The PDK used here is IHP SG13G2 with a modified .lib file: the timing, capacitance and power values were changed, while the .lef, .gds and wire RC files are unchanged. All results below are for the modified .lib, and differ from what the original PDK gives.

## src/rtl/global_core_control_pkg.sv

```systemverilog
// ISA definitions shared by the global sequencer: widths, opcodes, decode helpers.
package global_core_control_pkg;

  localparam int program_counter_length = 8;
  localparam int stack_pointer_length   = 4;
  localparam int instruction_length     = 32;

  typedef logic [program_counter_length-1:0] pc_t;
  typedef logic [stack_pointer_length-1:0]   sp_t;
  typedef logic [instruction_length-1:0]     instruction_t;

  // Encoding: opcode in [31:24], immediate in [15:0].
  localparam logic [7:0] OP_NOP  = 8'h00;
  localparam logic [7:0] OP_BRZ  = 8'h01;
  localparam logic [7:0] OP_JMP  = 8'h02;
  localparam logic [7:0] OP_CALL = 8'h03;
  localparam logic [7:0] OP_RET  = 8'h04;
  localparam logic [7:0] OP_HALT = 8'h05;
  localparam logic [7:0] OP_ADD  = 8'h10;

  // Next-PC decision for the instruction currently in EXEC.
  typedef struct packed {
    pc_t  pc;
    sp_t  sp;
    logic push;
    logic fault;
    logic halt;
  } next_t;

  function automatic logic is_cond_branch(instruction_t i);
    return i[31:24] == OP_BRZ;
  endfunction

  function automatic logic is_jump(instruction_t i);
    return i[31:24] == OP_JMP;
  endfunction

  function automatic logic is_call(instruction_t i);
    return i[31:24] == OP_CALL;
  endfunction

  function automatic logic is_return(instruction_t i);
    return i[31:24] == OP_RET;
  endfunction

  function automatic logic is_halt(instruction_t i);
    return i[31:24] == OP_HALT;
  endfunction

  function automatic pc_t imm(instruction_t i);
    return i[program_counter_length-1:0];
  endfunction

endpackage

```

## src/rtl/global_core_control_return_stack.sv

```systemverilog
// Return-address stack: one synchronous write port at sp, async read of the top entry (sp-1).
module global_core_control_return_stack
  import global_core_control_pkg::*;
#(
  parameter int STACK_DEPTH = 8
) (
  input  logic                              clk,
  input  logic                              push,
  input  logic [stack_pointer_length-1:0]   sp,
  input  logic [program_counter_length-1:0] push_data,
  output logic [program_counter_length-1:0] top
);

  localparam int AW = (STACK_DEPTH > 1) ? $clog2(STACK_DEPTH) : 1;

  pc_t          mem [STACK_DEPTH];
  logic [AW-1:0] wr_idx, rd_idx;

  assign wr_idx = AW'(sp);
  assign rd_idx = AW'(sp - sp_t'(1));

  // Contents need no reset; only entries below sp are ever read.
  always_ff @(posedge clk) begin
    if (push && (sp < sp_t'(STACK_DEPTH))) mem[wr_idx] <= push_data;
  end

  assign top = ((sp != '0) && (sp <= sp_t'(STACK_DEPTH))) ? mem[rd_idx] : '0;

endmodule

```

## src/rtl/global_core_control.sv

```systemverilog
// Global sequencer: FETCH/EXEC loop, branch resolution from diverge, call/return stack.
// Optional build macro GLOBAL_CORE_CONTROL_PERF_EN adds saturating perf counters.
module global_core_control
  import global_core_control_pkg::*;
#(
  parameter int N_CELLS     = 16,
  parameter int STACK_DEPTH = 8,
  parameter int START_PC    = 0
) (
  input  logic                              clk,
  input  logic                              rst_n,
  input  logic                              start,
  output logic                              busy,
  output logic                              done,
  output logic                              error,
  output logic                              imem_rd_en,
  output logic [program_counter_length-1:0] imem_addr,
  input  logic [instruction_length-1:0]     imem_data,
  output logic [instruction_length-1:0]     instruction,
  output logic                              global_enable,
  input  logic [N_CELLS-1:0]                diverge,
  output logic [program_counter_length-1:0] next_program_counter,
  output logic [stack_pointer_length-1:0]   next_stack_pointer
`ifdef GLOBAL_CORE_CONTROL_PERF_EN
  ,
  output logic [31:0]                       perf_instr_count,
  output logic [31:0]                       perf_diverge_count
`endif
);

  typedef enum logic [1:0] {IDLE, FETCH, EXEC, DONE} ctrl_state_t;

  ctrl_state_t  state_q, state_d;
  pc_t          pc_q, stack_top;
  sp_t          sp_q;
  instruction_t instr_q;
  next_t        nxt;
  logic         launch;

  // start only counts when idle/done as seen from registered state
  assign launch = start && ((state_q == IDLE) || (state_q == DONE));

  global_core_control_return_stack #(.STACK_DEPTH(STACK_DEPTH)) u_stack (
    .clk       (clk),
    .push      (nxt.push),
    .sp        (sp_q),
    .push_data (pc_q + pc_t'(1)),
    .top       (stack_top)
  );

  // State register
  always_ff @(posedge clk or negedge rst_n) begin
    if (!rst_n) state_q <= IDLE;
    else        state_q <= state_d;
  end

  // Next-state: HALT or a stack fault retires into DONE
  always_comb begin
    state_d = state_q;
    unique case (state_q)
      IDLE, DONE: if (launch) state_d = FETCH;
      FETCH:      state_d = EXEC;
      EXEC:       state_d = (nxt.halt || nxt.fault) ? DONE : FETCH;
      default:    state_d = IDLE;
    endcase
  end

  // Next PC/SP for the instruction on imem_data; diverge matters only for BRZ
  always_comb begin
    nxt      = '0;
    nxt.pc   = pc_q + pc_t'(1);
    nxt.sp   = sp_q;
    if (is_cond_branch(imem_data)) begin
      if (&diverge) nxt.pc = imm(imem_data);
    end else if (is_jump(imem_data)) begin
      nxt.pc = imm(imem_data);
    end else if (is_call(imem_data)) begin
      if (sp_q == sp_t'(STACK_DEPTH)) begin
        nxt.fault = 1'b1;
        nxt.pc    = pc_q;
      end else begin
        nxt.push = (state_q == EXEC);
        nxt.sp   = sp_q + sp_t'(1);
        nxt.pc   = imm(imem_data);
      end
    end else if (is_return(imem_data)) begin
      if (sp_q == '0) begin
        nxt.fault = 1'b1;
        nxt.pc    = pc_q;
      end else begin
        nxt.pc = stack_top;
        nxt.sp = sp_q - sp_t'(1);
      end
    end else if (is_halt(imem_data)) begin
      nxt.pc   = pc_q;
      nxt.halt = 1'b1;
    end
  end

  // PC/SP/error/instruction registers; a fault freezes PC and SP
  always_ff @(posedge clk or negedge rst_n) begin
    if (!rst_n) begin
      pc_q    <= pc_t'(START_PC);
      sp_q    <= '0;
      error   <= 1'b0;
      instr_q <= '0;
    end else if (launch) begin
      pc_q  <= pc_t'(START_PC);
      sp_q  <= '0;
      error <= 1'b0;
    end else if (state_q == EXEC) begin
      instr_q <= imem_data;
      if (nxt.fault) begin
        error <= 1'b1;
      end else begin
        pc_q <= nxt.pc;
        sp_q <= nxt.sp;
      end
    end
  end

  // Outputs from registered state; imem_data is the memory's registered read
  // port, so cells see it directly during EXEC and instr_q holds it afterwards.
  always_comb begin
    busy                 = 1'b0;
    done                 = 1'b0;
    global_enable        = 1'b0;
    imem_rd_en           = 1'b0;
    imem_addr            = '0;
    next_program_counter = '0;
    next_stack_pointer   = '0;
    instruction          = instr_q;
    unique case (state_q)
      FETCH: begin
        busy       = 1'b1;
        imem_rd_en = 1'b1;
        imem_addr  = pc_q;
      end
      EXEC: begin
        busy                 = 1'b1;
        global_enable        = 1'b1;
        instruction          = imem_data;
        next_program_counter = nxt.pc;
        next_stack_pointer   = nxt.sp;
      end
      DONE:    done = 1'b1;
      default: ;
    endcase
  end

`ifdef GLOBAL_CORE_CONTROL_PERF_EN
  logic mixed;
  assign mixed = is_cond_branch(imem_data) && (|diverge) && !(&diverge);

  // Saturating counters of executed instructions and divergent branches
  always_ff @(posedge clk or negedge rst_n) begin
    if (!rst_n) begin
      perf_instr_count   <= '0;
      perf_diverge_count <= '0;
    end else if (launch) begin
      perf_instr_count   <= '0;
      perf_diverge_count <= '0;
    end else if (state_q == EXEC) begin
      if (perf_instr_count != '1) perf_instr_count <= perf_instr_count + 32'd1;
      if (mixed && (perf_diverge_count != '1))
        perf_diverge_count <= perf_diverge_count + 32'd1;
    end
  end
`endif

endmodule

```

## config.mk

```make
export PLATFORM = ihp-sg13g2
export DESIGN_NAME = global_core_control
export DESIGN_NICKNAME = d
export VERILOG_FILES = /design/src/rtl/global_core_control_pkg.sv /design/src/rtl/global_core_control_return_stack.sv /design/src/rtl/global_core_control.sv
export SDC_FILE = /design/constraint.sdc
export NUM_CORES = 1
export LEC_CHECK = 0
export BUFFER_PORTS_ARGS = -buffer_cell sg13g2_buf_2
export CELL_PAD_IN_SITES_DETAIL_PLACEMENT = 1
export CELL_PAD_IN_SITES_GLOBAL_PLACEMENT = 1
export CORE_ASPECT_RATIO = 1.5
export CORE_MARGIN = 22
export CORE_UTILIZATION = 42
export CTS_CLUSTER_DIAMETER = 40
export DETAILED_ROUTE_END_ITERATION = 6
export LIB_FILES = /design/modified/sg13g2_stdcell_typ_1p20V_25C.lib
export PLACE_DENSITY_LB_ADDON = 0.1
export SLEW_MARGIN = 20
export SYNTH_ARGS = -nofsm -noshare
export SYNTH_HDL_FRONTEND = slang
export SYNTH_SLANG_ARGS = --single-unit
```

## constraint.sdc

```tcl
create_clock -name clk -period 1.6 [get_ports clk]
set_clock_uncertainty 0.1 [all_clocks]
set_input_delay 0.16 -clock clk [delete_from_list [all_inputs] [get_ports clk]]
set_output_delay 0.16 -clock clk [all_outputs]
set_load 0.01 [all_outputs]
```

## ihp-sg13g2_excerpts/config.mk

```make
# Excerpt of ihp-sg13g2/config.mk
# The design's config.mk overrides what is set with ?=.
export DONT_USE_CELLS += \
sg13g2_lgcp_1 \
sg13g2_sighold \
sg13g2_slgcp_1 \
sg13g2_dfrbp_2
export MIN_ROUTING_LAYER    ?= Metal2
export MAX_ROUTING_LAYER    ?= Metal5
```

## ihp-sg13g2_excerpts/tech.lef

```lef
# Excerpt of ihp-sg13g2/lef/sg13g2_tech.lef
LAYER Metal1
  TYPE ROUTING ;
  DIRECTION HORIZONTAL ;
  PITCH 0.42 ;
  WIDTH 0.16 ;
END Metal1
LAYER Metal2
  TYPE ROUTING ;
  DIRECTION VERTICAL ;
  PITCH 0.48 ;
  WIDTH 0.20 ;
END Metal2
LAYER Metal3
  TYPE ROUTING ;
  DIRECTION HORIZONTAL ;
  PITCH 0.42 ;
  WIDTH 0.20 ;
END Metal3
LAYER Metal4
  TYPE ROUTING ;
  DIRECTION VERTICAL ;
  PITCH 0.48 ;
  WIDTH 0.20 ;
END Metal4
LAYER Metal5
  TYPE ROUTING ;
  DIRECTION HORIZONTAL ;
  PITCH 0.42 ;
  WIDTH 0.20 ;
END Metal5
# Excerpt of ihp-sg13g2/lef/sg13g2_stdcell.lef
SITE CoreSite
  CLASS CORE ;
  SIZE 0.48 BY 3.78 ;
END CoreSite
```

## ihp-sg13g2_excerpts/setRC.tcl

```tcl
# Excerpt of ihp-sg13g2/setRC.tcl
# kohm/um and pF/um, for estimates until the routed wires are extracted.
set_layer_rc -layer Metal2 -resistance 2.53519E-03 -capacitance 1.69121E-04
set_layer_rc -layer Metal3 -resistance 1.54329E-03 -capacitance 1.82832E-04
set_layer_rc -layer Metal4 -resistance 6.31424E-04 -capacitance 1.66454E-04
set_layer_rc -layer Metal5 -resistance 6.84051E-04 -capacitance 8.57431E-05
set_wire_rc -signal -resistance 2.07259E-03 -capacitance 1.73072E-04
set_wire_rc -clock -resistance 2.48603E-03 -capacitance 1.44812E-04
```

## ihp-sg13g2_excerpts/modified/cells.lib

```liberty
/* modified .lib: these are not the original PDK's values */
/* Excerpt of the modified library that the flow read. It holds, for a selection of cell families,
   the type with the most total area after synthesis (run 1). Some cells of the worst setup path
   after synthesis (run 1) are included. Delay tables are given for some arcs of that path, cut to
   the rows and columns near its slews and loads. Where several tables fit an arc's edges, the
   slowest sets its delay; tables that set no delay on this path are left out. The other tables are
   samples, cut to their first index points. Other cells, attributes and tables are omitted. */
/* /design/modified/sg13g2_stdcell_typ_1p20V_25C.lib (modified) */
library (sg13g2_stdcell_typ_1p20V_25C) {
  delay_model : table_lookup;
  capacitive_load_unit (1,pf);
  leakage_power_unit : "1pW";
  time_unit : "1ns";
  voltage_unit : "1V";
  input_threshold_pct_fall : 50;
  input_threshold_pct_rise : 50;
  nom_voltage : 1.2;
  output_threshold_pct_fall : 50;
  output_threshold_pct_rise : 50;
  slew_lower_threshold_pct_fall : 20;
  slew_lower_threshold_pct_rise : 20;
  slew_upper_threshold_pct_fall : 80;
  slew_upper_threshold_pct_rise : 80;
  power_lut_template (POWER_7x7ds1) {
    variable_1 : input_transition_time;
    variable_2 : total_output_net_capacitance;
  }
  lu_table_template (TIMING_DELAY_7x7ds1) {
    variable_1 : input_net_transition;
    variable_2 : total_output_net_capacitance;
  }
  power_lut_template (passive_POWER_7x1ds1) {
    variable_1 : input_transition_time;
  }
  cell (sg13g2_a21oi_1) {
    area : 9.072;
    cell_leakage_power : 107.608;
    pin (Y) {
      direction : "output";
      function : "!((A1*A2)+B1)";
      timing () {
        related_pin : "A1";
        timing_sense : negative_unate;
        timing_type : combinational;
        cell_rise (TIMING_DELAY_7x7ds1) {
          index_1 ("0.0186, 0.0966");
          index_2 ("0.001, 0.0234");
          values ( \
            "0.0398737, 0.151898", \
            "0.0617506, 0.179488" \
          );
        }
      }
    }
    pin (A1) {
      direction : "input";
      capacitance : 0.00295364;
      rise_capacitance : 0.0029262;
      fall_capacitance : 0.00298108;
    }
    pin (A2) {
      direction : "input";
      capacitance : 0.0029885;
      rise_capacitance : 0.0030339;
      fall_capacitance : 0.0029431;
    }
    pin (B1) {
      direction : "input";
      capacitance : 0.00282072;
      rise_capacitance : 0.00288982;
      fall_capacitance : 0.00275163;
    }
  }
  cell (sg13g2_and2_1) {
    area : 9.072;
    cell_leakage_power : 140.362;
    pin (X) {
      direction : "output";
      function : "(A*B)";
      timing () {
        related_pin : "A";
        timing_sense : positive_unate;
        timing_type : combinational;
        cell_rise (TIMING_DELAY_7x7ds1) {
          index_1 ("0.0186, 0.0966, 0.174");
          index_2 ("0.001, 0.0234");
          values ( \
            "0.0404415, 0.0824", \
            "0.0600772, 0.102629", \
            "0.0729627, 0.116019" \
          );
        }
      }
    }
    pin (A) {
      direction : "input";
      capacitance : 0.00256799;
      rise_capacitance : 0.00256981;
      fall_capacitance : 0.00256615;
    }
    pin (B) {
      direction : "input";
      capacitance : 0.00256148;
      rise_capacitance : 0.00261539;
      fall_capacitance : 0.00250757;
    }
  }
  cell (sg13g2_buf_1) {
    area : 7.2576;
    cell_leakage_power : 57.3648;
    pin (X) {
      direction : "output";
      function : "A";
    }
    pin (A) {
      direction : "input";
      capacitance : 0.00185598;
      rise_capacitance : 0.00188004;
      fall_capacitance : 0.00183192;
    }
  }
  cell (sg13g2_buf_2) {
    area : 9.072;
    pin (X) {
      direction : "output";
      function : "A";
      timing () {
        related_pin : "A";
        timing_sense : positive_unate;
        timing_type : combinational;
        cell_rise (TIMING_DELAY_7x7ds1) {
          index_1 ("0.0186, 0.0966");
          index_2 ("0.001, 0.0468");
          values ( \
            "0.0616751, 0.138822", \
            "0.102859, 0.181195" \
          );
        }
      }
    }
    pin (A) {
      direction : "input";
      capacitance : 0.00214779;
      rise_capacitance : 0.00218366;
      fall_capacitance : 0.00211193;
    }
  }
  cell (sg13g2_buf_8) {
    area : 23.5872;
    pin (X) {
      direction : "output";
      function : "A";
      timing () {
        related_pin : "A";
        timing_sense : positive_unate;
        timing_type : combinational;
        cell_rise (TIMING_DELAY_7x7ds1) {
          index_1 ("0.0966, 0.174");
          index_2 ("0.001, 0.1872");
          values ( \
            "0.103046, 0.184465", \
            "0.130104, 0.213682" \
          );
        }
      }
    }
    pin (A) {
      direction : "input";
      capacitance : 0.00702394;
      rise_capacitance : 0.00714126;
      fall_capacitance : 0.00690663;
    }
  }
  cell (sg13g2_dfrbpq_1) {
    area : 48.9888;
    cell_leakage_power : 428.833;
    pin (Q) {
      direction : "output";
      function : "IQ";
      timing () {
        related_pin : "CLK";
        timing_sense : non_unate;
        timing_type : rising_edge;
        cell_rise (TIMING_DELAY_7x7ds1) {
          index_1 ("0.0186, 0.0966, 0.174");
          index_2 ("0.001, 0.0234");
          values ( \
            "0.15006, 0.212694", \
            "0.186128, 0.249314", \
            "0.21077, 0.27384" \
          );
        }
      }
    }
    pin (CLK) {
      direction : "input";
      capacitance : 0.00335131;
      rise_capacitance : 0.00359291;
      fall_capacitance : 0.00306944;
      internal_power () {
        rise_power (passive_POWER_7x1ds1) {
          index_1 ("0.0186, 0.0966, 0.174");
          values ( \
            "0.0143608, 0.0138587, 0.013893" \
          );
        }
      }
    }
    pin (D) {
      direction : "input";
      capacitance : 0.00171774;
      rise_capacitance : 0.00170553;
      fall_capacitance : 0.00172996;
    }
    pin (RESET_B) {
      direction : "input";
      capacitance : 0.00615486;
      rise_capacitance : 0.00616687;
      fall_capacitance : 0.00614484;
    }
    ff (IQ,IQN) {
      clear : "RESET_B'";
      clocked_on : "CLK";
      next_state : "D";
    }
  }
  cell (sg13g2_inv_1) {
    area : 5.4432;
    cell_leakage_power : 61.7431;
    pin (Y) {
      direction : "output";
      function : "!(A)";
      timing () {
        related_pin : "A";
        timing_sense : negative_unate;
        timing_type : combinational;
        cell_rise (TIMING_DELAY_7x7ds1) {
          index_1 ("0.0186, 0.0966, 0.174");
          index_2 ("0.001, 0.0234, 0.039");
          values ( \
            "0.0156292, 0.0645216, 0.0973841", \
            "0.0302734, 0.096808, 0.13098", \
            "0.0375891, 0.122383, 0.16054" \
          );
        }
      }
    }
    pin (A) {
      direction : "input";
      capacitance : 0.0028101;
      rise_capacitance : 0.00286082;
      fall_capacitance : 0.0027594;
    }
  }
  cell (sg13g2_mux2_1) {
    area : 18.144;
    cell_leakage_power : 157.657;
    pin (X) {
      direction : "output";
      function : "(!S*A0)+(S*A1)";
      timing () {
        related_pin : "S";
        timing_sense : negative_unate;
        timing_type : combinational;
        when : "(A0 * !A1)";
        cell_fall (TIMING_DELAY_7x7ds1) {
          index_1 ("0.0186, 0.0966");
          index_2 ("0.001, 0.0234");
          values ( \
            "0.101183, 0.149419", \
            "0.125554, 0.173738" \
          );
        }
      }
      internal_power () {
        related_pin : "S";
        rise_power (POWER_7x7ds1) {
          index_1 ("0.0186, 0.0966");
          index_2 ("0.001, 0.0234");
          values ( \
            "0.0115275, 0.0120109", \
            "0.0114115, 0.0118703" \
          );
        }
      }
    }
    pin (A0) {
      direction : "input";
      capacitance : 0.00269713;
      rise_capacitance : 0.00273832;
      fall_capacitance : 0.00265594;
    }
    pin (A1) {
      direction : "input";
      capacitance : 0.00279807;
      rise_capacitance : 0.00283909;
      fall_capacitance : 0.00275705;
    }
    pin (S) {
      direction : "input";
      capacitance : 0.0048988;
      rise_capacitance : 0.00494369;
      fall_capacitance : 0.00485391;
    }
  }
  cell (sg13g2_nand2_1) {
    area : 7.2576;
    cell_leakage_power : 77.9958;
    pin (Y) {
      direction : "output";
      function : "!(A*B)";
    }
    pin (A) {
      direction : "input";
      capacitance : 0.00285707;
      rise_capacitance : 0.00289836;
      fall_capacitance : 0.00281578;
    }
    pin (B) {
      direction : "input";
      capacitance : 0.00294834;
      rise_capacitance : 0.00306507;
      fall_capacitance : 0.0028316;
    }
  }
  cell (sg13g2_nand4_1) {
    area : 10.8864;
    pin (Y) {
      direction : "output";
      function : "!(A*B*C*D)";
      timing () {
        related_pin : "D";
        timing_sense : negative_unate;
        timing_type : combinational;
        cell_fall (TIMING_DELAY_7x7ds1) {
          index_1 ("0.0186, 0.0966");
          index_2 ("0.001, 0.0234");
          values ( \
            "0.0895928, 0.281761", \
            "0.117498, 0.313184" \
          );
        }
      }
    }
    pin (A) {
      direction : "input";
      capacitance : 0.00284232;
      rise_capacitance : 0.00287345;
      fall_capacitance : 0.00281118;
    }
    pin (B) {
      direction : "input";
      capacitance : 0.00298024;
      rise_capacitance : 0.00307591;
      fall_capacitance : 0.00288455;
    }
    pin (C) {
      direction : "input";
      capacitance : 0.00299878;
      rise_capacitance : 0.00310704;
      fall_capacitance : 0.00289052;
    }
    pin (D) {
      direction : "input";
      capacitance : 0.00296935;
      rise_capacitance : 0.00309006;
      fall_capacitance : 0.00284865;
    }
  }
  cell (sg13g2_nor2_1) {
    area : 7.2576;
    cell_leakage_power : 41.4618;
    pin (Y) {
      direction : "output";
      function : "!(A+B)";
    }
    pin (A) {
      direction : "input";
      capacitance : 0.00331434;
      rise_capacitance : 0.00328328;
      fall_capacitance : 0.00334541;
    }
    pin (B) {
      direction : "input";
      capacitance : 0.00318178;
      rise_capacitance : 0.00326212;
      fall_capacitance : 0.00310142;
    }
  }
  cell (sg13g2_nor2b_1) {
    area : 9.072;
    pin (Y) {
      direction : "output";
      function : "!(A+!B_N)";
      timing () {
        related_pin : "B_N";
        timing_sense : positive_unate;
        timing_type : combinational;
        cell_rise (TIMING_DELAY_7x7ds1) {
          index_1 ("0.0186, 0.0966, 0.174");
          index_2 ("0.001, 0.0234");
          values ( \
            "0.0812364, 0.229615", \
            "0.119135, 0.267793", \
            "0.143498, 0.29236" \
          );
        }
      }
    }
    pin (A) {
      direction : "input";
      capacitance : 0.00318659;
      rise_capacitance : 0.00326714;
      fall_capacitance : 0.00310604;
    }
    pin (B_N) {
      direction : "input";
      capacitance : 0.00246986;
      rise_capacitance : 0.00250278;
      fall_capacitance : 0.00243696;
    }
  }
  cell (sg13g2_nor2b_2) {
    area : 12.7008;
    pin (Y) {
      direction : "output";
      function : "!(A+!B_N)";
      timing () {
        related_pin : "B_N";
        timing_sense : positive_unate;
        timing_type : combinational;
        cell_rise (TIMING_DELAY_7x7ds1) {
          index_1 ("0.0966, 0.174");
          index_2 ("0.001, 0.0468");
          values ( \
            "0.13174, 0.284904", \
            "0.160268, 0.314328" \
          );
        }
      }
    }
    pin (A) {
      direction : "input";
      capacitance : 0.0061821;
      rise_capacitance : 0.0063525;
      fall_capacitance : 0.00601171;
    }
    pin (B_N) {
      direction : "input";
      capacitance : 0.00292171;
      rise_capacitance : 0.00297027;
      fall_capacitance : 0.00287315;
    }
  }
  cell (sg13g2_o21ai_1) {
    area : 9.072;
    cell_leakage_power : 69.652;
    pin (Y) {
      direction : "output";
      function : "!((A1+A2)*B1)";
      timing () {
        related_pin : "A1";
        timing_sense : negative_unate;
        timing_type : combinational;
        cell_rise (TIMING_DELAY_7x7ds1) {
          index_1 ("0.0186, 0.0966, 0.174");
          index_2 ("0.001, 0.0234, 0.039");
          values ( \
            "0.070852, 0.237045, 0.350843", \
            "0.101069, 0.271394, 0.385492", \
            "0.120717, 0.300791, 0.415307" \
          );
        }
      }
      internal_power () {
        related_pin : "B1";
        rise_power (POWER_7x7ds1) {
          index_1 ("0.0186, 0.0966");
          index_2 ("0.001, 0.0234");
          values ( \
            "0.00162257, 0.00211461", \
            "0.00147563, 0.00188848" \
          );
        }
      }
    }
    pin (A1) {
      direction : "input";
      capacitance : 0.00306811;
      rise_capacitance : 0.0031524;
      fall_capacitance : 0.00298382;
    }
    pin (A2) {
      direction : "input";
      capacitance : 0.00303995;
      rise_capacitance : 0.00321006;
      fall_capacitance : 0.00286983;
    }
    pin (B1) {
      direction : "input";
      capacitance : 0.00292076;
      rise_capacitance : 0.00300265;
      fall_capacitance : 0.00283887;
    }
  }
  cell (sg13g2_or2_1) {
    area : 9.072;
    cell_leakage_power : 59.7454;
    pin (X) {
      direction : "output";
      function : "(A+B)";
      timing () {
        related_pin : "A";
        timing_sense : positive_unate;
        timing_type : combinational;
        cell_rise (TIMING_DELAY_7x7ds1) {
          index_1 ("0.0186, 0.0966, 0.174");
          index_2 ("0.001, 0.0234, 0.039");
          values ( \
            "0.0366384, 0.0795216, 0.107753", \
            "0.0607948, 0.104018, 0.132284", \
            "0.0763731, 0.120162, 0.148401" \
          );
        }
      }
    }
    pin (A) {
      direction : "input";
      capacitance : 0.00306125;
      rise_capacitance : 0.00304953;
      fall_capacitance : 0.00307296;
    }
    pin (B) {
      direction : "input";
      capacitance : 0.00284843;
      rise_capacitance : 0.00291271;
      fall_capacitance : 0.00278413;
    }
  }
  cell (sg13g2_tiehi) {
    area : 7.2576;
    cell_leakage_power : 47.0335;
    pin (L_HI) {
      direction : "output";
      function : "1";
    }
  }
  cell (sg13g2_xnor2_1) {
    area : 14.5152;
    cell_leakage_power : 192.819;
    pin (Y) {
      direction : "output";
      function : "!(A^B)";
      timing () {
        related_pin : "A";
        timing_sense : non_unate;
        timing_type : combinational;
        cell_rise (TIMING_DELAY_7x7ds1) {
          index_1 ("0.0186, 0.0966");
          index_2 ("0.001, 0.0234");
          values ( \
            "0.0337256, 0.115577", \
            "0.0508014, 0.135521" \
          );
        }
      }
    }
    pin (A) {
      direction : "input";
      capacitance : 0.00562179;
      rise_capacitance : 0.00565498;
      fall_capacitance : 0.0055886;
    }
    pin (B) {
      direction : "input";
      capacitance : 0.00508831;
      rise_capacitance : 0.00510961;
      fall_capacitance : 0.00506701;
    }
  }
}
```

Results with the modified .lib:
## The excerpt's cells in the synthesized netlist (run 1)

Instances and area:

| cell | count | area (um^2) |
|---|---|---|
| dfrbpq_1 | 111 | 5437.8 |
| mux2_1 | 61 | 1106.8 |
| o21ai_1 | 88 | 798.3 |
| nand2_1 | 64 | 464.5 |
| a21oi_1 | 46 | 417.3 |
| nor2_1 | 52 | 377.4 |
| buf_1 | 43 | 312.1 |
| and2_1 | 21 | 190.5 |
| buf_2 | 19 | 172.4 |
| nand4_1 | 13 | 141.5 |
| inv_1 | 22 | 119.8 |
| xnor2_1 | 7 | 101.6 |
| nor2b_1 | 10 | 90.7 |
| or2_1 | 8 | 72.6 |
| buf_8 | 1 | 23.6 |
| nor2b_2 | 1 | 12.7 |
| tiehi | 1 | 7.3 |
| other types (20) | 135 | 1844.9 |
| total | 703 | 11691.6 |

## Cell delays on the worst setup path before layout (run 1)

Ideal clock, no wire load.

| launch | value |
|---|---|
| path type | in2reg |
| arrival at the input port | 0.1600 ns |

Arcs:

| cell | pins | transitions | input slew (ns) | fanout | load (pF) | arc delay (ns) |
|---|---|---|---|---|---|---|
| buf_2 | A to X | rise to rise | 0.0000 | 10 | 0.0301 | 0.1006 |
| nor2b_1 | B_N to Y | rise to rise | 0.0783 | 2 | 0.0062 | 0.1446 |
| nand4_1 | D to Y | rise to fall | 0.0790 | 3 | 0.0146 | 0.2291 |
| nor4_2 | D to Y | fall to rise | 0.2168 | 3 | 0.0081 | 0.1779 |
| nor2b_2 | B_N to Y | rise to rise | 0.1723 | 6 | 0.0234 | 0.2352 |
| buf_8 | A to X | rise to rise | 0.1374 | 10 | 0.0327 | 0.1314 |
| mux2_1 | S to X | rise to fall | 0.0384 | 1 | 0.0017 | 0.1090 |

| at the end point | value |
|---|---|
| arrival | 1.2877 ns |
| required time | 1.3856 ns |
| slack | 0.0978 ns |

Results with the modified .lib:
==> results of run 1 <==
-- what timing repair did --
item	CTS	global route
endpoints found under the hold margin	26	0
setup endpoints to repair	52	100
resized for setup	67	48
hold buffers	25	0
setup buffers	34	27
pin swaps	26	26
-- layout make-up --
type                    instances  area share, %
inverters                      23         0.8037
flip-flops and latches        111          33.99
repair buffers                345          22.57
tie cells                      64          2.898
clock buffers                  18          4.766
multi-input cells             500          34.97
-- stage by stage --
stage	power [uW]	util (%)	area, um^2
CTS	10460	57.60	15670
global route	10940	58.90	16030
finish	10510	58.90	16030
floorplan	7456	-	12150
global placement	8325	50.93	13860
detailed placement	8438	50.93	13860
-- cells by family (layout without fill, tap and decap cells) --
kind of cell           after synthesis  in the layout  synth area share, %
AND/OR/NAND/NOR                    251            251                19.27
AO/OA/AOI/OAI                      168            168                14.13
flip-flops                         111            111                46.51
buffers and inverters               91            386                6.052
multiplexers                        71             71                12.73
XOR/XNOR                            10             10                1.242
other                                1             64              0.06208
-- synthesized netlist by cell type, types with 4 or more instances --
master    count  area share (%)
or2_1         8            0.62
buf_2        19             1.5
a21oi_1      46             3.6
nand2_1      64             4.0
nor2b_1      10            0.78
buf_4         5            0.62
a22oi_1      10            0.93
mux4_1       10             3.3
and3_1        5            0.54
nand4_1      13             1.2
nor3_1       18             1.4
nor4_1        4            0.37
buf_1        43             2.7
nand3b_1      7            0.76
mux2_1       61             9.5
nand3_1      22             1.7
a21o_1       11             1.2
inv_1        22             1.0
dfrbpq_1    111              47
xnor2_1       7            0.87
and2_1       21             1.6
a221oi_1     13             1.6
nor4_2        5            0.93
nand2b_1     12            0.93
nor2_1       52             3.2
o21ai_1      88             6.8
-- layer usage --
metal | vias up | share of wire, %
Metal2 | 3047 | 58
Metal4 | 4 | 4.2
Metal3 | 175 | 38
Metal5 | - | 0.067
Metal1 | 3209 | -
-- power groups by stage --
| stage | sequential (uW) | clock (uW) | combinational (uW) |
|---|---|---|---|
| global placement | 5980 | 0 | 2350 |
| global route | 6010 | 2030 | 2900 |
| CTS | 5970 | 1930 | 2570 |
| floorplan | 5900 | 0 | 1550 |
| finish | 5980 | 1900 | 2640 |
| detailed placement | 6020 | 0 | 2420 |
-- registers in the layout, summed over array words and instances (netlist names) --
signal / cells
error: 1
instr_q: 32
pc_q: 8
sp_q: 4
state_q: 2
u_stack.mem: 64
-- worst max-delay path: cells and delay by family, from the launching register on --
family / cells / cell delay, ns
AO/OA/AOI/OAI: 3 / 0.35
AND/OR/NAND/NOR: 1 / 0.04
multiplexers: 2 / 0.27
flip-flops: 1 / 0.24
buffers and inverters: 4 / 0.46
-- how the worst max path moves through the flow --
stage                  startpoint                      end  slack [ns]  depth (start not counted)
global placement    imem_data[30]        u_stack.mem[3][6]       -0.15                         10
global route              sp_q[0]  next_program_counter[1]       -0.47                         10
detailed placement  imem_data[30]        u_stack.mem[3][6]       -0.17                          9
floorplan           imem_data[25]        u_stack.mem[6][0]         0.1                          7
finish                    sp_q[0]  next_program_counter[1]       -0.31                         10
CTS                       sp_q[0]  next_program_counter[1]       -0.30                         10
==> qor.csv, run 1 <==
metric,value,unit
H-tree Lvls,4,
Crit. End Element,primary output,
max-fanout violation count,1,
via count,6435,
Core ar.,0.02721,mm^2
Yosys cell types,37,
synth warn,1,
Sequential Area,0.005449,mm^2
largest net degree at the start of global routing,17,
worst-path cell chain,buf_1 > buf_8 > mux2_1 > mux4_1 > o21ai_1 > a221oi_1 > a221oi_1 > buf_2 > nor2_1 > buf_2,
"slowest stage delay, CP",0.24,ns
most frequent cells in the layout,"buf_2, buf_1, dfrbpq_1, o21ai_1, tiehi",
wire length on Metal3,12.45,mm
CP Launch Type,flop,
fmax,522.6,MHz
num rows,53,
"Slowest-stage cell, CP",dfrbpq_2,
CTS Buf Count,17,
outcome,"finished, violations left",
Final setup violation count,24,
gr usage total,9.715,%
Layout Nets,1113,
min cycle time layout,1.913,ns
most used routing layer,Metal2,
final std cells w/o fill,1061,
CP Data Arrival Time,1.65,ns
Final Cycle Share,119.6,%
GR Util Metal3,12.92,%
Combinational Power Share,25.1,%
Inst Count DP,975,
internal power,8101,uW
number of global-route vias before repair,6715,
sequential area share after synthesis,46.51,%
failing checks,"fanout limit, setup timing",
DRT Metal2 WL,18.80,mm
post-route antenna net violation count,0,
Worst Hold Class,in -> async,
Fillers,1811,
CTS Buffer Depth,2,
clock slew at reported path FFs,0.03,ns
Avg Vias per Cell,6.065,
Pwr Density,655.6,mW/mm^2
clock share of power,18.0,%
CP max FO,7,
Post-Place Setup Slack,-0.1727,ns
Seq pwr share,56.9,%
Multi-input gate area,0.005605,mm^2
wire length per cell,30.75,um
Initial Utilization,42.96,%
DP Wirelength,25.14,mm
Net Switching,2408,uW
Die X,180.2,um
ANT cells,0,
Metal4 capacity usage during global routing,0.3938,%
total wire length,32.63,mm
RSZ-0062 raised after global routing,yes,
initial antenna violation count,0,
drt pass-1 iters,4,
port bufs,107,
Worst VDD drop,8144,uV
die span in y,248.3,um
total gr overflow,0,
Slew headroom,87.64,%
"Cell Area, Synth",0.01169,mm^2
I/O Pins,108,
Net Sw Frac,22.91,%
Crit Reg-Reg Startpoint,sp_q[1],
Clock Sinks,111,
n_taps,0,
Leak Pwr,0.5380,uW
share of cells above drive strength 1,22.90,%
dominant synthesized flop cell,dfrbpq_1,
max cap viols,0,
gpl congestion,0.5809,
r2r worst-path depth,11,
cell count after synthesis,703,
Worst-Margin Slew,0.3099,ns
Root Driver,buf_8,
"Clk Latency, worst-skew pair",0.31,ns
die area,0.04476,mm^2
Metal2 Use GR,27.45,%
endpoints failing hold,0,
Fin Setup TNS,-2.767,ns
"Req. time, crit path",1.34,ns
hold_ws,0.02882,ns
post-synthesis register bit count,111,
worst reg2reg setup slack,-0.07,ns
CTS tree,done,
drt first-iter violations,368,
Crit Reg-Reg Endpoint,sp_q[3],
Slew Limit Fails,0,
routed length on Metal4,1.362,mm
first-pass GRT wire length,49.34,mm
final worst-path setup slack,-0.3134,ns
"commonest non-fill, non-tap cell in the layout",buf_2,
CP Class,reg -> out,
P&R area growth vs syn,37.09,%
DRC,0,
Syn Area/Cell,16.63,um^2
No activity file was read; power rests on OpenSTA's default activity.
==> run 2: changes to the inputs <==
==> constraint.sdc (replaced) <==
create_clock -name clk -period 1.6 [get_ports clk]
set_clock_uncertainty 0.1 [all_clocks]
set_input_delay 0 -clock clk [delete_from_list [all_inputs] [get_ports clk]]
set_output_delay 0 -clock clk [all_outputs]
set_load 0.01 [all_outputs]
Results with the modified .lib:
==> run 2 against run 1 <==
  * The flow still finishes with violations (fanout limit, setup timing)
  * Non-clock buffer count decreased by 40
  * Setup slack gained 0.26 ns
  * Sequential power about the same
  * Final cell count fell by 3.8%
  * Core utilization fell by 1.6 points
  * Via count about the same
  * Cell area down 2.7%
==> qor.csv, run 2 (synthesis gave the netlist of run 1 again) <==
metric,value,unit,change
outcome,"finished, violations left",,
failing checks,"fanout limit, setup timing",,
DRC,0,,unchanged
"commonest non-fill, non-tap cell in the layout",buf_2,,
Fillers,1813,,+0.11%
Slew headroom,80.77,%,-6.9 points
DP Wirelength,24.91,mm,-0.90%
first-pass GRT wire length,49.09,mm,-0.51%
total wire length,32.94,mm,+0.97%
H-tree Lvls,4,,unchanged
final worst-path setup slack,-0.04990,ns,+0.2635 ns
Slew Limit Fails,0,,unchanged
Core ar.,0.02721,mm^2,unchanged
CP Launch Type,flop,,
clock slew at reported path FFs,0.04,ns,about the same
Pwr Density,672.4,mW/mm^2,+2.6%
n_taps,0,,unchanged
drt pass-1 iters,7,,+3
"most used cell, CP",buf_1,,
Clock Sinks,111,,unchanged
total gr overflow,0,,unchanged
max-fanout violation count,1,,unchanged
Inst Count DP,920,,-5.6%
die area,0.04476,mm^2,unchanged
I/O Pins,108,,unchanged
initial antenna violation count,0,,unchanged
gpl congestion,0.5877,,+1.2%
worst-path cell chain,buf_1 > nor4_2 > buf_8 > buf_1 > a21oi_1 > nand3_1 > a221oi_1 > nor2_1 > buf_2,,
num rows,53,,unchanged
Final setup violation count,10,,-58%
via count,6430,,-0.078%
largest net degree at the start of global routing,17,,unchanged
"slowest stage delay, CP",0.24,ns,about the same
wire length per cell,32.27,um,+4.9%
"Req. time, crit path",1.50,ns,+0.16 ns
Worst Hold Class,in -> reg,,
Top Registers,"u_stack.mem x64, instr_q x32, pc_q x8",,
Final Cycle Share,103.1,%,-16 points
Multi-input gate area,0.005608,mm^2,about the same
Die X,180.2,um,unchanged
Leak Pwr,0.5616,uW,+4.4%
CTS tree,done,,
max FFs per register,64,,unchanged
"Slowest-stage cell, CP",nor4_2,,
Sequential Area,0.005454,mm^2,+0.10%
Root Driver,buf_8,,
Top reg by flops,u_stack.mem,,
P&R area growth vs syn,33.41,%,
post-route antenna net violation count,0,,unchanged
Layout Nets,1073,,-3.6%
port bufs,107,,unchanged
ANT cells,0,,unchanged
Worst-Margin Slew,0.4823,ns,+0.1724 ns
CP Class,reg -> out,,
CTS Buf Count,17,,unchanged
Crit. End Element,primary output,,
most frequent cells in the layout,"buf_2, buf_1, dfrbpq_1, o21ai_1, tiehi",,
gr usage total,9.746,%,+0.031 points
Avg Vias per Cell,6.298,,+3.8%
final std cells w/o fill,1021,,-3.8%
CP Data Arrival Time,1.55,ns,-0.10 ns
Worst Path Buf+Inv,4,,unchanged
hold_ws,0.1109,ns,+0.08208 ns
die span in y,248.3,um,unchanged
"Clk Latency, worst-skew pair",0.31,ns,about the same
number of global-route vias before repair,6526,,-2.8%
drt first-iter violations,344,,-6.5%
share of cells above drive strength 1,20.76,%,-2.1 points
max cap viols,0,,unchanged
RSZ-0062 raised after global routing,yes,,
Worst VDD drop,6866,uV,-16%
min cycle time layout,1.650,ns,-0.2635 ns
fmax,606.1,MHz,+16%
Initial Utilization,42.96,%,unchanged
critical path's top delay family,buffers and inverters,,
endpoints failing hold,0,,unchanged
Fin Setup TNS,-0.2895,ns,+2.477 ns
CP max FO,5,,-2
CTS Buffer Depth,2,,unchanged
run 2: worst paths after layout:
check / slack [ns] / cells past startpoint / end / startpoint
max: -0.05 / 9 / next_program_counter[3] / sp_q[1]
min: 0.11 / 4 / instr_q[24] / imem_data[24]
max reg2reg: -0.03 / 10 / pc_q[7] / sp_q[0]
min reg2reg: 0.18 / 1 / instr_q[16] / instr_q[16]
max in group asynchronous: 0.58 / 4 / instr_q[3] / rst_n
min in group asynchronous: 0.27 / 2 / state_q[1] / rst_n
run 2: layout make-up:
cell class | instances | area share (%)
Clock buffer | 18 | 4.897
Inverter | 23 | 0.8142
Multi-Input combinational cell | 500 | 35.95
Sequential cell | 111 | 34.97
Tie cell | 64 | 2.978
Timing Repair Buffer | 305 | 20.39
run 2: report_power, final:
part	internal, uW	total, uW	switching [uW]
combinational	1230	2600	1380
clock	1060	1910	844
sequential	5780	5980	200
run 2: through the flow:
| step | total power (uW) | util, % | cell area [um^2] | worst slack [ns] |
|---|---|---|---|---|
| 6_report | 10490 | 57.32 | 15600 | -0.04990 |
| 3_5_place_dp | 8425 | 49.26 | 13410 | -0.01440 |
| 3_3_place_gp | 8329 | 49.26 | 13410 | 0.02768 |
| 5_1_grt | 10890 | 57.32 | 15600 | -0.1639 |
| 4_1_cts | 10410 | 55.85 | 15200 | -0.04615 |
| 2_1_floorplan | 7456 | - | 12150 | 0.1695 |
run 2: tightest hold or removal path, delay by kind of cell:
family	cells	cell delay, ns
buffers and inverters	3	0.38
AOI/OAI and AO/OA	1	0.11
run 2: repair_timing:
item | CTS | global route
setup buffers | 27 | 32
hold endpoints to repair | 37 | 0
cloned | 0 | 0
setup endpoints to repair | 35 | 48
pin swaps | 25 | 34
gates resized for setup | 62 | 38
hold buffers | 32 | 0
run 2: per-layer routing:
layer   global-route usage, %  routed length (um)
Metal2                  27.52               19020
Metal3                  13.05               12470
Metal4                 0.2928                1455
Metal5                      0                   0
==> run 3: changes to the inputs <==
Settings changed: CORE_UTILIZATION 42 to 40, CTS_CLUSTER_SIZE from default to 4.
Results with the modified .lib:
==> run 3 against run 2 <==
  * The run still ends with fanout limit, setup timing unresolved
  * Clock-buffer cell count stayed put
  * Final cell count about the same
  * Critical path type unchanged
  * Flip-flop and latch count is the same
  * Power is essentially flat
  * Highest routed layer is now Metal5
  * Clock power about the same
==> qor.csv, run 3 (synthesis gave the netlist of run 1 again) <==
metric,value,unit,change
outcome,"finished, violations left",,
failing checks,"fanout limit, setup timing",,
die area,0.04652,mm^2,+3.9%
CP Class,reg -> out,,
max cap viols,0,,unchanged
num rows,55,,+3.8%
CTS Buf Count,17,,unchanged
RSZ-0062 raised after global routing,yes,,
gpl congestion,0.5549,,-5.6%
Initial Utilization,40.40,%,-2.6 points
Top reg by flops,u_stack.mem,,
wire length on Metal3,12.17,mm,-2.4%
worst reg2reg setup slack,-0.08,ns,-0.05 ns
"slowest stage delay, CP",0.22,ns,-0.02 ns
total gr overflow,0,,unchanged
hold_ws,0.05878,ns,-0.05212 ns
Final Cell Area,0.01547,mm^2,-0.84%
min cycle time layout,1.701,ns,+0.05121 ns
DRC,0,,unchanged
worst-path cell chain,nor3_2 > buf_8 > nand3_1 > and2_1 > o21ai_1 > nand4_1 > nor3_1 > buf_2,,
DP Wirelength,25.00,mm,+0.34%
port bufs,107,,unchanged
Avg Vias per Cell,6.239,,-0.93%
Fillers,1957,,+7.9%
share of cells above drive strength 1,20.59,%,-0.18 points
Slew Limit Fails,0,,unchanged
DRT Metal2 WL,18.38,mm,-3.4%
post-route antenna net violation count,0,,unchanged
initial antenna violation count,0,,unchanged
via count,6364,,-1.0%
Slew headroom,86.84,%,+6.1 points
Fin Setup TNS,-0.5547,ns,-0.2651 ns
largest net degree at the start of global routing,17,,unchanged
Multi-input gate area,0.005606,mm^2,about the same
endpoints failing hold,0,,unchanged
"Clk Latency, worst-skew pair",0.31,ns,about the same
drt first-iter violations,386,,+12%
Worst Hold Class,in -> reg,,
final worst-path setup slack,-0.1011,ns,-0.05121 ns
Crit. End Element,primary output,,
total wire length,32.25,mm,-2.1%
gr usage total,9.242,%,-0.50 points
Die X,183.6,um,+1.9%
"Req. time, crit path",1.50,ns,about the same
most frequent cells in the layout,"buf_2, buf_1, dfrbpq_1, o21ai_1, tiehi",,
Final Cycle Share,106.3,%,+3.2 points
fmax,587.9,MHz,-3.0%
"commonest non-fill, non-tap cell in the layout",buf_2,,
Clock Sinks,111,,unchanged
Core ar.,0.02894,mm^2,+6.3%
ANT cells,0,,unchanged
first-pass GRT wire length,48.30,mm,-1.6%
CTS tree,done,,
drt pass-1 iters,4,,-3
number of global-route vias before repair,6511,,-0.23%
n_taps,0,,unchanged
CTS Buffer Depth,2,,unchanged
max FFs per register,64,,unchanged
Layout Nets,1072,,-0.093%
P&R area growth vs syn,32.29,%,
CP Launch Type,flop,,
H-tree Lvls,4,,unchanged
die span in y,253.4,um,+2.0%
Final setup violation count,9,,-1
Worst VDD drop,8242,uV,+20%
placed inst area,0.01346,mm^2,+0.39%
clock slew at reported path FFs,0.04,ns,about the same
CP Data Arrival Time,1.60,ns,+0.05 ns
max-fanout violation count,1,,unchanged
Leak Pwr,0.6559,uW,+17%
Worst-Margin Slew,0.3301,ns,-0.1522 ns
Sequential Area,0.005452,mm^2,about the same
CP max FO,5,,unchanged
"Slowest-stage cell, CP",dfrbpq_2,,
Pwr Density,677.5,mW/mm^2,+0.76%
Top Registers,"u_stack.mem x64, instr_q x32, pc_q x8",,
wire length per cell,31.62,um,-2.0%
Root Driver,buf_8,,
I/O Pins,108,,unchanged
routed length on Metal4,1.676,mm,+15%
[run 3: cell type report]
type	count	area share (%)
Sequential cell	111	35.25
Timing Repair Buffer	304	19.73
Tie cell	64	3.003
Clock buffer	18	4.938
Inverter	23	0.8328
Multi-Input combinational cell	500	36.25
[run 3: worst paths after layout]
check                              start                      end  depth (start not counted)
max reg2reg                      sp_q[2]                  pc_q[3]                         12
max in group asynchronous          rst_n              instr_q[13]                          4
min                        imem_data[24]        u_stack.mem[0][2]                          5
min in group asynchronous          rst_n              instr_q[26]                          2
min reg2reg                  instr_q[11]              instr_q[11]                          1
max                              sp_q[1]  next_program_counter[4]                          8
[run 3: through the flow]
step           cells  power (uW)  setup WS [ns]  util (%)
4_1_cts          999       10410        -0.1309     52.08
3_5_place_dp     925        8405        0.03433     46.51
6_report        1020       10480        -0.1011     53.45
2_1_floorplan    766        7456         0.1695         -
3_3_place_gp     925        8315        0.09296     46.51
5_1_grt         1020       10900        -0.2204     53.45
[run 3: layer usage]
metal | global-route usage (%) | share of wire (%) | vias up
Metal3 | 12.27 | 38 | 202
Metal2 | 25.84 | 57 | 3025
Metal5 | 0 | 0.096 | -
Metal4 | 0.4198 | 5.2 | 9
Metal1 | - | - | 3128
[run 3: critical path, delay by kind of cell (launching register included)]
kind	cells	cell delay [ns]
AND/OR/NAND/NOR	5	0.68
buffers and inverters	2	0.26
flip-flops	1	0.22
AO/OA/AOI/OAI	1	0.14
[run 3: what timing repair did]
action | in CTS | in global routing
gates resized for setup | 31 | 45
hold buffers | 32 | 0
pin swaps | 19 | 23
endpoints found under the setup margin | 30 | 44
hold endpoints to repair | 38 | 0
setup buffers | 24 | 29
[run 3: where the power goes]
part | total [uW] | switching, uW | internal (uW)
clock network | 1910 | 844 | 1060
registers | 5960 | 189 | 5780
logic | 2610 | 1360 | 1250
